## src/rtl/gpio_irq_pkg.sv

```systemverilog
// gpio_irq_pkg
//   Shared constants for the GPIO interrupt controller:
//   - register indices decoded from address[4:2]
//   - default debounce length (consecutive stable cycles)
package gpio_irq_pkg;

   localparam logic [2:0] GPIO_IRQ_LEVEL   = 3'd0;
   localparam logic [2:0] GPIO_IRQ_PENDING = 3'd1;
   localparam logic [2:0] GPIO_IRQ_EN      = 3'd2;
   localparam logic [2:0] GPIO_IRQ_RISE    = 3'd3;
   localparam logic [2:0] GPIO_IRQ_FALL    = 3'd4;

   localparam int GPIO_IRQ_DEBOUNCE_DEFAULT = 4;

endpackage

```

## src/rtl/gpio_irq_ctrl_debounce.sv

```systemverilog
// gpio_debounce
//   Single-pin input conditioner: two-flop synchronizer followed by an
//   optional debouncer (enabled by defining GPIO_IRQ_DEBOUNCE_EN).
//   With the debouncer, a new level is accepted only after the synchronized
//   input has differed from the accepted level for DEBOUNCE_CYCLES
//   consecutive cycles; any shorter excursion restarts the count.
//   Without it, dout is the synchronizer output.
// Ports:
//   clk   - clock
//   rst_n - asynchronous active-low reset
//   din   - raw pin value, asynchronous to clk
//   dout  - conditioned level
module gpio_debounce #(
   parameter int DEBOUNCE_CYCLES = 4
) (
   input  logic clk,
   input  logic rst_n,
   input  logic din,
   output logic dout
);

   if (DEBOUNCE_CYCLES < 1) begin : g_bad_param
      $error("gpio_debounce: DEBOUNCE_CYCLES must be >= 1");
   end

   logic sync1_reg;
   logic sync2_reg;

   always_ff @(posedge clk or negedge rst_n) begin
      if (!rst_n) begin
         sync1_reg <= 1'b0;
         sync2_reg <= 1'b0;
      end else begin
         sync1_reg <= din;
         sync2_reg <= sync1_reg;
      end
   end

`ifdef GPIO_IRQ_DEBOUNCE_EN
   localparam int CW = $clog2(DEBOUNCE_CYCLES + 1);

   logic [CW-1:0] cnt_reg;
   logic          deb_reg;

   // The count reaching DEBOUNCE_CYCLES is never stored: the final step
   // commits the new level and clears the counter in the same edge.
   always_ff @(posedge clk or negedge rst_n) begin
      if (!rst_n) begin
         cnt_reg <= '0;
         deb_reg <= 1'b0;
      end else if (sync2_reg == deb_reg) begin
         cnt_reg <= '0;
      end else if (cnt_reg == CW'(DEBOUNCE_CYCLES - 1)) begin
         cnt_reg <= '0;
         deb_reg <= sync2_reg;
      end else begin
         cnt_reg <= cnt_reg + 1'b1;
      end
   end

   assign dout = deb_reg;
`else
   assign dout = sync2_reg;
`endif

endmodule

```

## src/rtl/gpio_irq_ctrl.sv

```systemverilog
// gpio_irq_ctrl
//   Conditions the GPIO block's raw pin values (synchronize, optionally
//   debounce), detects rising/falling edges, latches enabled edges into a
//   write-1-to-clear PENDING register and drives one registered level
//   interrupt irq = |(PENDING & IRQ_EN).
//   Debouncing is present only when GPIO_IRQ_DEBOUNCE_EN is defined.
// Registers (address[4:2]): 0 LEVEL (RO), 1 PENDING (RW1C), 2 IRQ_EN,
//   3 RISE_EN, 4 FALL_EN; 5..7 read 0, writes ignored.
// Ports:
//   clk, rst_n  - clock, asynchronous active-low reset
//   read, write - bus strobes; address[4:2] selects the register
//   write_data  - write payload, bits [WIDTH-1:0] used
//   read_data   - combinational read data, 0 when read is low
//   gpio_in     - raw pin values (asynchronous)
//   irq         - registered interrupt request
module gpio_irq_ctrl
   import gpio_irq_pkg::*;
#(
   parameter int WIDTH           = 20,
   parameter int DEBOUNCE_CYCLES = GPIO_IRQ_DEBOUNCE_DEFAULT
) (
   input  logic              clk,
   input  logic              rst_n,
   input  logic              read,
   input  logic              write,
   input  logic [31:0]       address,
   input  logic [31:0]       write_data,
   output logic [31:0]       read_data,
   input  logic [WIDTH-1:0]  gpio_in,
   output logic              irq
);

   if (WIDTH < 1 || WIDTH > 31 || DEBOUNCE_CYCLES < 1) begin : g_bad_param
      $error("gpio_irq_ctrl: WIDTH must be 1..31 and DEBOUNCE_CYCLES >= 1");
   end

   logic [WIDTH-1:0] deb;
   logic [WIDTH-1:0] deb_d_reg;
   logic [WIDTH-1:0] pending_reg;
   logic [WIDTH-1:0] irq_en_reg;
   logic [WIDTH-1:0] rise_en_reg;
   logic [WIDTH-1:0] fall_en_reg;
   logic             irq_reg;

   logic [2:0]       reg_idx;
   logic [WIDTH-1:0] wdata;
   logic [WIDTH-1:0] edge_set;
   logic [WIDTH-1:0] w1c;
   logic             unused_bits;

   gpio_debounce #(
      .DEBOUNCE_CYCLES(DEBOUNCE_CYCLES)
   ) u_deb [WIDTH-1:0] (
      .clk  (clk),
      .rst_n(rst_n),
      .din  (gpio_in),
      .dout (deb)
   );

   assign reg_idx     = address[4:2];
   assign wdata       = write_data[WIDTH-1:0];
   assign unused_bits = ^{address[31:5], address[1:0], write_data[31:WIDTH]};

   // deb_d holds last cycle's level, so one-cycle edge pulses fall out of
   // comparing it with the current level.
   assign edge_set = (deb & ~deb_d_reg & rise_en_reg) |
                     (~deb & deb_d_reg & fall_en_reg);
   assign w1c      = (write && reg_idx == GPIO_IRQ_PENDING) ? wdata : '0;

   always_ff @(posedge clk or negedge rst_n) begin
      if (!rst_n) begin
         deb_d_reg   <= '0;
         pending_reg <= '0;
         irq_en_reg  <= '0;
         rise_en_reg <= '0;
         fall_en_reg <= '0;
         irq_reg     <= 1'b0;
      end else begin
         deb_d_reg   <= deb;
         // Set is OR-ed after the clear so a coincident edge wins.
         pending_reg <= (pending_reg & ~w1c) | edge_set;
         irq_reg     <= |(pending_reg & irq_en_reg);
         if (write) begin
            case (reg_idx)
               GPIO_IRQ_EN:   irq_en_reg  <= wdata;
               GPIO_IRQ_RISE: rise_en_reg <= wdata;
               GPIO_IRQ_FALL: fall_en_reg <= wdata;
               default: ;
            endcase
         end
      end
   end

   always_comb begin
      read_data = '0;
      if (read) begin
         case (reg_idx)
            GPIO_IRQ_LEVEL:   read_data = 32'(deb);
            GPIO_IRQ_PENDING: read_data = 32'(pending_reg);
            GPIO_IRQ_EN:      read_data = 32'(irq_en_reg);
            GPIO_IRQ_RISE:    read_data = 32'(rise_en_reg);
            GPIO_IRQ_FALL:    read_data = 32'(fall_en_reg);
            default:          read_data = '0;
         endcase
      end
   end

   assign irq = irq_reg;

endmodule

```

## config.mk

```make
export PLATFORM = ihp-sg13g2
export DESIGN_NAME = gpio_irq_ctrl
export DESIGN_NICKNAME = d
export VERILOG_FILES = /design/src/rtl/gpio_irq_pkg.sv /design/src/rtl/gpio_irq_ctrl_debounce.sv /design/src/rtl/gpio_irq_ctrl.sv
export SDC_FILE = /design/constraint.sdc
export NUM_CORES = 1
export LEC_CHECK = 0
export CORE_MARGIN = 25
export CORE_UTILIZATION = 60
export DETAILED_ROUTE_END_ITERATION = 8
export DONT_BUFFER_PORTS = 1
export HOLD_SLACK_MARGIN = 0.15
export PLACE_DENSITY = 0.8
export SYNTH_ARGS = -nofsm -noshare
export SYNTH_HDL_FRONTEND = slang
export SYNTH_SLANG_ARGS = --single-unit
```

## constraint.sdc

```tcl
create_clock -name clk -period 2.3 [get_ports clk]
set_input_delay 0.345 -clock clk [delete_from_list [all_inputs] [get_ports clk]]
set_output_delay 0.345 -clock clk [all_outputs]
set_load 0.02 [all_outputs]
```

==> results of run 1 <==
[layout make-up]
type | instances | area, um2
Clock inverter | 13 | 70.8
Tie cell | 12 | 87.1
Timing Repair Buffer | 77 | 1060
Sequential cell | 141 | 6910
Multi-Input combinational cell | 265 | 3410
Fill cell | 689 | 5210
Inverter | 23 | 125
Clock buffer | 49 | 856
[metal layers]
layer   vias to the layer above  wire length, um  GRT usage, %
Metal1                     1991                -             -
Metal4                        0             1140         0.359
Metal5                        -                0             0
Metal2                     1973            10600          20.7
Metal3                      159             9510          13.0
[synth_stat cells, drive strengths merged]
cell and count:
tielo 1, buf 33, o21ai 35, a22oi 48, nand4 1, and2 4, and4 2, mux2 82
nand2 3, nor3 1, or2 13, and3 1, nand3 23, inv 23, dfrbpq 141, nor2 3
nor2b 3, nand3b 40, a21oi 5, nand2b 1
[metrics by stage]
| step | instances | setup WS, ns | power, mW | cell area, um2 |
|---|---|---|---|---|
| finish | 580 | 0.673 | 6.07 | 12500 |
| global route | 580 | 0.616 | 6.27 | 12500 |
| CTS | 564 | 0.674 | 6.04 | 12300 |
| detailed placement | 457 | 0.630 | 4.25 | 10700 |
| global placement | 457 | 0.655 | 4.22 | 10700 |
| floorplan | 474 | 0.915 | 4.14 | 10900 |
[worst register-to-register path, delay by kind of cell (launching register included)]
kind | cells | stage delay [ns]
flops | 1 | 0.20
compound gates | 1 | 0.18
simple gates | 2 | 0.37
[power groups by stage]
stage / combinational [mW] / sequential [mW] / clock [mW]
floorplan: 0.359 / 3.78 / 0
finish: 0.506 / 3.82 / 1.74
global placement: 0.384 / 3.83 / 0
detailed placement: 0.400 / 3.85 / 0
CTS: 0.474 / 3.82 / 1.74
global route: 0.554 / 3.85 / 1.87
[final timing paths]
kind	from	end	slack, ns	cells past startpoint
max reg2reg	irq_en_reg[0]	irq	1.40	3
max in group asynchronous	rst_n	deb_d_reg[0]	1.24	4
min reg2reg	u_deb[10].sync1_reg	u_deb[10].dout	0.19	0
min	rst_n	fall_en_reg[3]	0.13	1
min in group clk	address[2]	irq_en_reg[11]	0.16	2
max	address[3]	read_data[4]	0.67	5
[cell families (layout without fill, tap and decap cells)]
group	after synthesis	in the layout	synth area share [%]
DFF	141	141	63.8
and+or+nand+nor	95	95	9.56
AOI/OAI and AO/OA	88	88	8.16
muxes	82	82	13.7
buffers and inverters	56	162	4.72
other	1	12	0.0670
[repair_timing]
item                      4_1_cts  5_1_grt
gates resized for setup         0        0
hold buffers                   45        6
hold endpoints to repair      140        1
==> flow_metrics.tcl, run 1 <==
set metrics [dict create \
    final_cell_mix "dfrbpq_1 (141), mux2_1 (82), dlygate4sd3_1 (50)" \
    drv_fanout 4 \
    ir_drop_v 0.00429 \
    grt_overflow 0 \
    crit_fanout 14 \
    ys_seq_area_share_pct 63.8 \
    core_mm2 0.0177 \
    ant_nets 0 \
    syn_avg_cell_area_um2 23.4 \
    yosys_warnings 1 \
    ys_types 26 \
    postCtsSetupBuffers 0 \
    diodes 0 \
    critical-path-max-stage-delay_ns 0.31 \
    cp-start-kind "input pin" \
    period_share_pct 70.8 \
    fin_setup_tns_ns 0 \
    grtUsageTotal_pct 8.31 \
    root_buffer "buf_4" \
    first_pass_iters 5 \
    failed_checks "fanout limit" \
    vias_per_cell 7.11 \
    cp.arrival_ns 1.28 \
    dp_hpwl_um 13600 \
    clock_path_buffers 3 \
    timing.critical_path.buf_inv 1 \
    powerDensity_mw_per_mm2 485 \
    grt_pass1_vias 4266 \
    h-tree-depth 5 \
    finalHoldViolations 0 \
    synthTopCellsByArea "dfrbpq_1 (64%), mux2_1 (14%), a22oi_1 (4.8%)" \
    fp.dieH_um 184 \
    path_cells "nor2b_2, buf_2, and2_1, a22oi_1, o21ai_1" \
    netlist_instances 463 \
    yosysTopAreaCell "dfrbpq_1" \
    final_layout_size_suffix_gt1_share_pct 10.2 \
    cts_tree "built" \
    dieArea_mm2 0.0340 \
    synth_seq_cells 141 \
    final_max_slew_viol_count 0 \
    syn2layout_area_growth_pct 15.5 \
    grt_pass1_wl_um 31500 \
    cts.sinks 141 \
    cts_buffers 49 \
    switching_power_mw 1.08 \
    p_sw_share_pct 17.9 \
    final_nets 657 \
    utilization_pct 70.6 \
    routedWlPerCell_um 36.6 \
    routabilityCongestion 0.503 \
    io_pins 121 \
    syn_area_mm2 0.0108 \
    start_util_pct 61.2 \
    status "finished with violations" \
    clk_latency_ns 0.44 \
    port_buffers 0 \
    die_w_um 184 \
    grt_max_degree 80 \
    row_count 35 \
    drtIter0Drc 237 \
    cp.required_ns 1.96 \
    taps 0 \
    critPathTopFamily "compound AO/OA/AOI/OAI gates" \
    p_int_mw 4.99 \
    yosysTopAreaCellShare_pct 63.8 \
    drc 0 \
    power.share.sequential_pct 63.0 \
    fin_crit_ns 1.63 \
    vias 4123 \
    antenna_found_initial 0 \
    hold_slack_ns 0.129 \
    finalSetupViolations 0 \
    critPathKind "input pin to primary output" \
    power_frac_clock_pct 28.7 \
    leakage_nw 433 \
    crit_slowest_cell "o21ai_1" \
    worst_slew_pin_slew_ns 0.563 \
    maxSlewHeadroom_pct 77.6 \
    clk_pin_slew_ns 0.04 \
    hold_class "input pin to async pin" \
    comb_power_share_pct 8.3 \
    rsz0062_at_grt "false" \
    final_common_cell "dfrbpq_1" \
    routed_wl_um 21200 \
    clock.fmax_mhz 614 \
    drv_cap 0 \
    cp-end-kind "primary output" \
    clock_skew_ns 0.00767 \
]
No activity file was read; power rests on OpenSTA's default activity.
==> run 2, diff against run 1 <==
==> constraint.sdc (replaced) <==
create_clock -name clk -period 1.7 [get_ports clk]
set_input_delay 0.255 -clock clk [delete_from_list [all_inputs] [get_ports clk]]
set_output_delay 0.255 -clock clk [all_outputs]
set_load 0.02 [all_outputs]
==> run 2 against run 1 <==
Effect of this change: non-clock buffer count down 17; global-route usage decreased by 0.23 points; the run ends with hold timing, fanout limit unresolved; sequential share of layout area grew 0.97 points; routed wire length decreased by 5.8%; combinational power rose by 23%; setup slack worse by 0.37 ns; critical path depth shrank 1.
==> flow_metrics.tcl, run 2 (synthesis gave the netlist of run 1 again) <==
set metrics [dict create \
    fin_ws_ns 0.298 \
    vias 3970 \
    clk_pin_slew_ns 0.04 \
    dp_slack_ns 0.281 \
    cts.sinks 141 \
    port_buffers 0 \
    row_count 35 \
    period_share_pct 82.5 \
    hold_class "input pin to async pin" \
    comb_power_share_pct 7.6 \
    routabilityCongestion 0.503 \
    h-tree-depth 5 \
    die_w_um 184 \
    diodes 0 \
    fin_setup_tns_ns 0 \
    finalSetupViolations 0 \
    final_cell_mix "dfrbpq_1 (141), mux2_1 (82), a22oi_1 (48)" \
    cp.arrival_ns 1.15 \
    grt_pass1_vias 4209 \
    final_nets 640 \
    dp_hpwl_um 13100 \
    final_max_slew_viol_count 0 \
    dieArea_mm2 0.0340 \
    start_util_pct 61.2 \
    grtUsageTotal_pct 8.08 \
    drtIter0Drc 252 \
    routedWlPerCell_um 35.5 \
    worst_slew_pin_slew_ns 0.359 \
    ant_nets 0 \
    drv_fanout 1 \
    io_pins 121 \
    taps 0 \
    leakage_nw 438 \
    first_pass_iters 4 \
    switching_power_mw 1.42 \
    p_int_mw 6.73 \
    root_buffer "buf_4" \
    power.share.sequential_pct 63.4 \
    postCtsSetupBuffers 0 \
    core_mm2 0.0177 \
    cp-end-kind "primary output" \
    final_layout_size_suffix_gt1_share_pct 11.0 \
    failed_checks "hold timing, fanout limit" \
    fp.dieH_um 184 \
    rsz0062_at_grt "false" \
    antenna_found_initial 0 \
    ir_drop_v 0.0198 \
    routed_wl_um 20000 \
    hold_slack_ns -0.0595 \
    clk_latency_ns 0.43 \
    p_sw_share_pct 17.4 \
    status "finished with violations" \
    crit_fanout 14 \
    finalHoldViolations 62 \
    vias_per_cell 7.05 \
    critPathKind "input pin to primary output" \
    ctsHoldBuffers 42 \
    power_frac_clock_pct 29.0 \
    cp.required_ns 1.44 \
    grt_max_degree 142 \
    cp-start-kind "input pin" \
    powerDensity_mw_per_mm2 663 \
    clock_skew_ns 0.0137 \
    syn2layout_area_growth_pct 13.5 \
    fin_crit_ns 1.40 \
    clock_path_buffers 3 \
    fillers 713 \
    cts_tree "built" \
    cts_buffers 49 \
    grt_pass1_wl_um 30600 \
    ctsResizeCount 0 \
    maxSlewHeadroom_pct 85.7 \
    final_common_cell "dfrbpq_1" \
    drc 0 \
    drv_cap 0 \
    clock.fmax_mhz 713 \
    grt_overflow 0 \
]
==> run 2: layer usage <==
metal	vias up	routed length (um)	GRT usage, %
Metal5	-	66	0
Metal4	7	911	0.146
Metal3	138	8780	12.6
Metal2	1865	10200	20.4
Metal1	1960	-	-
==> run 2: final timing paths <==
check | from | endpoint | slack (ns) | cells past startpoint
worst max register to register | pending_reg[2] | irq | 0.82 | 3
worst min register to register | u_deb[19].sync1_reg | u_deb[19].dout | 0.19 | 0
min in group clk | write | rise_en_reg[3] | 0.18 | 2
worst max-delay path | address[3] | read_data[8] | 0.30 | 4
max in group asynchronous | rst_n | u_deb[19].sync1_reg | 1.63 | 0
worst min-delay path | rst_n | u_deb[18].sync1_reg | -0.06 | 0
==> run 2: power groups by stage <==
stage,clock network [mW],logic (mW),registers [mW]
floorplan,0,0.486,5.12
global placement,0,0.521,5.19
detailed placement,0,0.536,5.20
CTS,2.36,0.616,5.16
global route,2.55,0.678,5.20
finish,2.36,0.621,5.16
==> run 2: final cells by class <==
| cell class | instances | area [um2] | area share (%) |
|---|---|---|---|
| Clock buffer | 49 | 856 | 6.96 |
| Inverter | 23 | 125 | 1.02 |
| Timing Repair Buffer | 60 | 840 | 6.83 |
| Sequential cell | 141 | 6910 | 56.2 |
| Tie cell | 12 | 87.1 | 0.708 |
| Clock inverter | 13 | 70.8 | 0.575 |
| Multi-Input combinational cell | 265 | 3410 | 27.7 |
==> run 2: critical path: stages <==
cell and delay, ns:
inv_1 0.11, nand2_1 0.30, buf_1 0.19, o21ai_1 0.28
==> run 2: stage by stage <==
| step | util [%] | instances | power [mW] | hold slack (ns) | cell area (um2) |
|---|---|---|---|---|---|
| floorplan | - | 474 | 5.60 | 0.184 | 10900 |
| global placement | 60.3 | 459 | 5.71 | 0.184 | 10700 |
| detailed placement | 60.3 | 459 | 5.74 | 0.184 | 10700 |
| CTS | 69.4 | 563 | 8.14 | -0.00236 | 12300 |
| global route | 69.4 | 563 | 8.43 | -0.0549 | 12300 |
| finish | 69.4 | 563 | 8.15 | -0.0595 | 12300 |
==> run 3, diff against run 2 <==
==> constraint.sdc (replaced) <==
create_clock -name clk -period 1.3 [get_ports clk]
set_input_delay 0.195 -clock clk [delete_from_list [all_inputs] [get_ports clk]]
set_output_delay 0.195 -clock clk [all_outputs]
set_load 0.02 [all_outputs]
==> run 3 against run 2 <==
Effect of this change: combinational power increased by 61%; setup slack got worse by 0.34 ns; clock skew shrank 0.00098 ns; critical endpoint is now read_data[16]; largest power group unchanged; highest routed layer unchanged; critical path depth rose by 1; core utilization grew 4.9 points; the flow finishes with violations (hold timing, fanout limit, setup timing).
==> flow_metrics.tcl, run 3 (synthesis gave the netlist of run 1 again) <==
set metrics [dict create \
    ir_drop_v 0.00700 \
    final_area_mm2 0.0132 \
    cts_tree "built" \
    hold_slack_ns -0.105 \
    final_common_cell "dfrbpq_1" \
    leakage_nw 404 \
    h-tree-depth 5 \
    fp.dieH_um 184 \
    io_pins 121 \
    grt_overflow 0 \
    rrSetupSlack_ns 0.38 \
    maxSlewHeadroom_pct 83.5 \
    vias 4313 \
    grt_pass1_vias 4428 \
    dp_hpwl_um 13500 \
    drtIter0Drc 374 \
    port_buffers 0 \
    cts_buffers 49 \
    ant_nets 0 \
    reg2reg_depth 4 \
    clock_skew_ns 0.0127 \
    root_buffer "buf_4" \
    routed_wl_um 21100 \
    vias_per_cell 6.71 \
    fin_ws_ns -0.0379 \
    drv_fanout 2 \
    finalHoldViolations 126 \
    dieArea_mm2 0.0340 \
    clock.fmax_mhz 747 \
    cp-start-kind "flip-flop" \
    final_cell_mix "dfrbpq_1 (106), mux2_1 (82), dlygate4sd3_1 (61)" \
    failed_checks "hold timing, fanout limit, setup timing" \
    clk_latency_ns 0.43 \
    layoutNonFillerInstCount 643 \
    comb_power_share_pct 9.2 \
    powerDensity_mw_per_mm2 825 \
    cp.required_ns 1.11 \
    fin_crit_ns 1.34 \
    r2r_start "pending_reg[1]" \
    worst_slew_pin_slew_ns 0.415 \
    place_inst 487 \
    routedWlPerCell_um 32.8 \
    final_nets 720 \
    start_util_pct 61.2 \
    cp.arrival_ns 1.14 \
    grtUsageTotal_pct 8.25 \
    die_w_um 184 \
    p_sw_share_pct 17.6 \
    row_count 35 \
    drv_cap 0 \
    crit_fanout 4 \
    routabilityCongestion 0.503 \
    power.share.sequential_pct 62.4 \
    core_mm2 0.0177 \
    clock_path_buffers 3 \
    first_pass_iters 4 \
    critPathKind "flip-flop to primary output" \
    grt_pass1_wl_um 31700 \
    clk_pin_slew_ns 0.04 \
    status "finished with violations" \
    syn2layout_area_growth_pct 21.5 \
    grt_max_degree 142 \
    final_max_slew_viol_count 0 \
    drc 0 \
    cts.sinks 141 \
    antenna_found_initial 0 \
    placed_area_mm2 0.0109 \
    taps 0 \
    power_mw 10.9 \
    period_share_pct 103 \
    diodes 0 \
    cp-end-kind "primary output" \
    switching_power_mw 1.91 \
    p_int_mw 8.96 \
    finalSetupViolations 1 \
    power_frac_clock_pct 28.4 \
    hold_class "input pin to async pin" \
    final_layout_size_suffix_gt1_share_pct 18.0 \
    rsz0062_at_grt "true" \
    rr_endpoint "irq" \
]
## run 3: cell count changes in the layout (fill, tap and decap cells not counted)
cell,before,now
dlygate4sd3_1,42,61
buf_8,16,18
dfrbpq_2,0,35
dfrbpq_1,141,106
buf_4,35,33
buf_2,5,24
buf_1,11,53
## run 3: per-layer routing
metal / global-route usage (%) / vias up / routed length, um
Metal5: 0 / - / 6
Metal2: 21.3 / 2036 / 11000
Metal1: - / 2123 / -
Metal3: 12.5 / 152 / 8870
Metal4: 0.199 / 2 / 1170
## run 3: worst max-delay path by stage
| stage | start | endpoint | slack (ns) |
|---|---|---|---|
| 3_5_place_dp | address[4] | fall_en_reg[9] | 0.05 |
| 3_3_place_gp | address[4] | fall_en_reg[14] | 0.07 |
| 2_1_floorplan | address[2] | read_data[0] | 0.21 |
| 5_1_grt | u_deb[16].dout | read_data[16] | -0.13 |
| 4_1_cts | fall_en_reg[16] | read_data[16] | -0.05 |
| 6_report | u_deb[16].dout | read_data[16] | -0.04 |
## run 3: area by class of cell
class / instances / area (um2)
sequential: 141 / 6970
fill: 647 / 4550
multi-input combinational: 265 / 3410
timing repair buffer: 140 / 1650
clock buffer: 49 / 856
inverter: 23 / 125
tie: 12 / 87.1
clock inverter: 13 / 70.8
## run 3: power groups by stage
stage / clock network [mW] / registers, mW / logic [mW]
2_1_floorplan: 0 / 6.69 / 0.635
3_3_place_gp: 0 / 6.78 / 0.706
6_report: 3.09 / 6.78 / 1.00
5_1_grt: 3.31 / 6.82 / 1.09
3_5_place_dp: 0 / 6.80 / 0.735
4_1_cts: 3.10 / 6.77 / 0.890
## run 3: timing repair
action	4_1_cts	5_1_grt
pin swaps	5	14
endpoints found under the setup margin	14	20
gates cloned	0	0
setup buffers	7	26
hold buffers	58	3
hold endpoints to repair	241	18
resized for setup	34	16
## run 3: metrics by stage
stage / worst slack (ns) / utilization [%] / TNS [ns]
after floorplan: 0.215 / - / 0
after global placement: 0.0709 / 61.6 / 0
after detailed placement: 0.0537 / 61.6 / 0
after CTS: -0.0465 / 72.8 / -0.0783
after global routing: -0.130 / 74.3 / -0.843
final: -0.0379 / 74.3 / -0.0379
## run 3: critical path, cell delays in order (launching register included)
cell      delay (ns)
dfrbpq_2        0.20
mux2_1          0.14
a22oi_1         0.10
or2_1           0.11
o21ai_1         0.06
buf_2           0.12
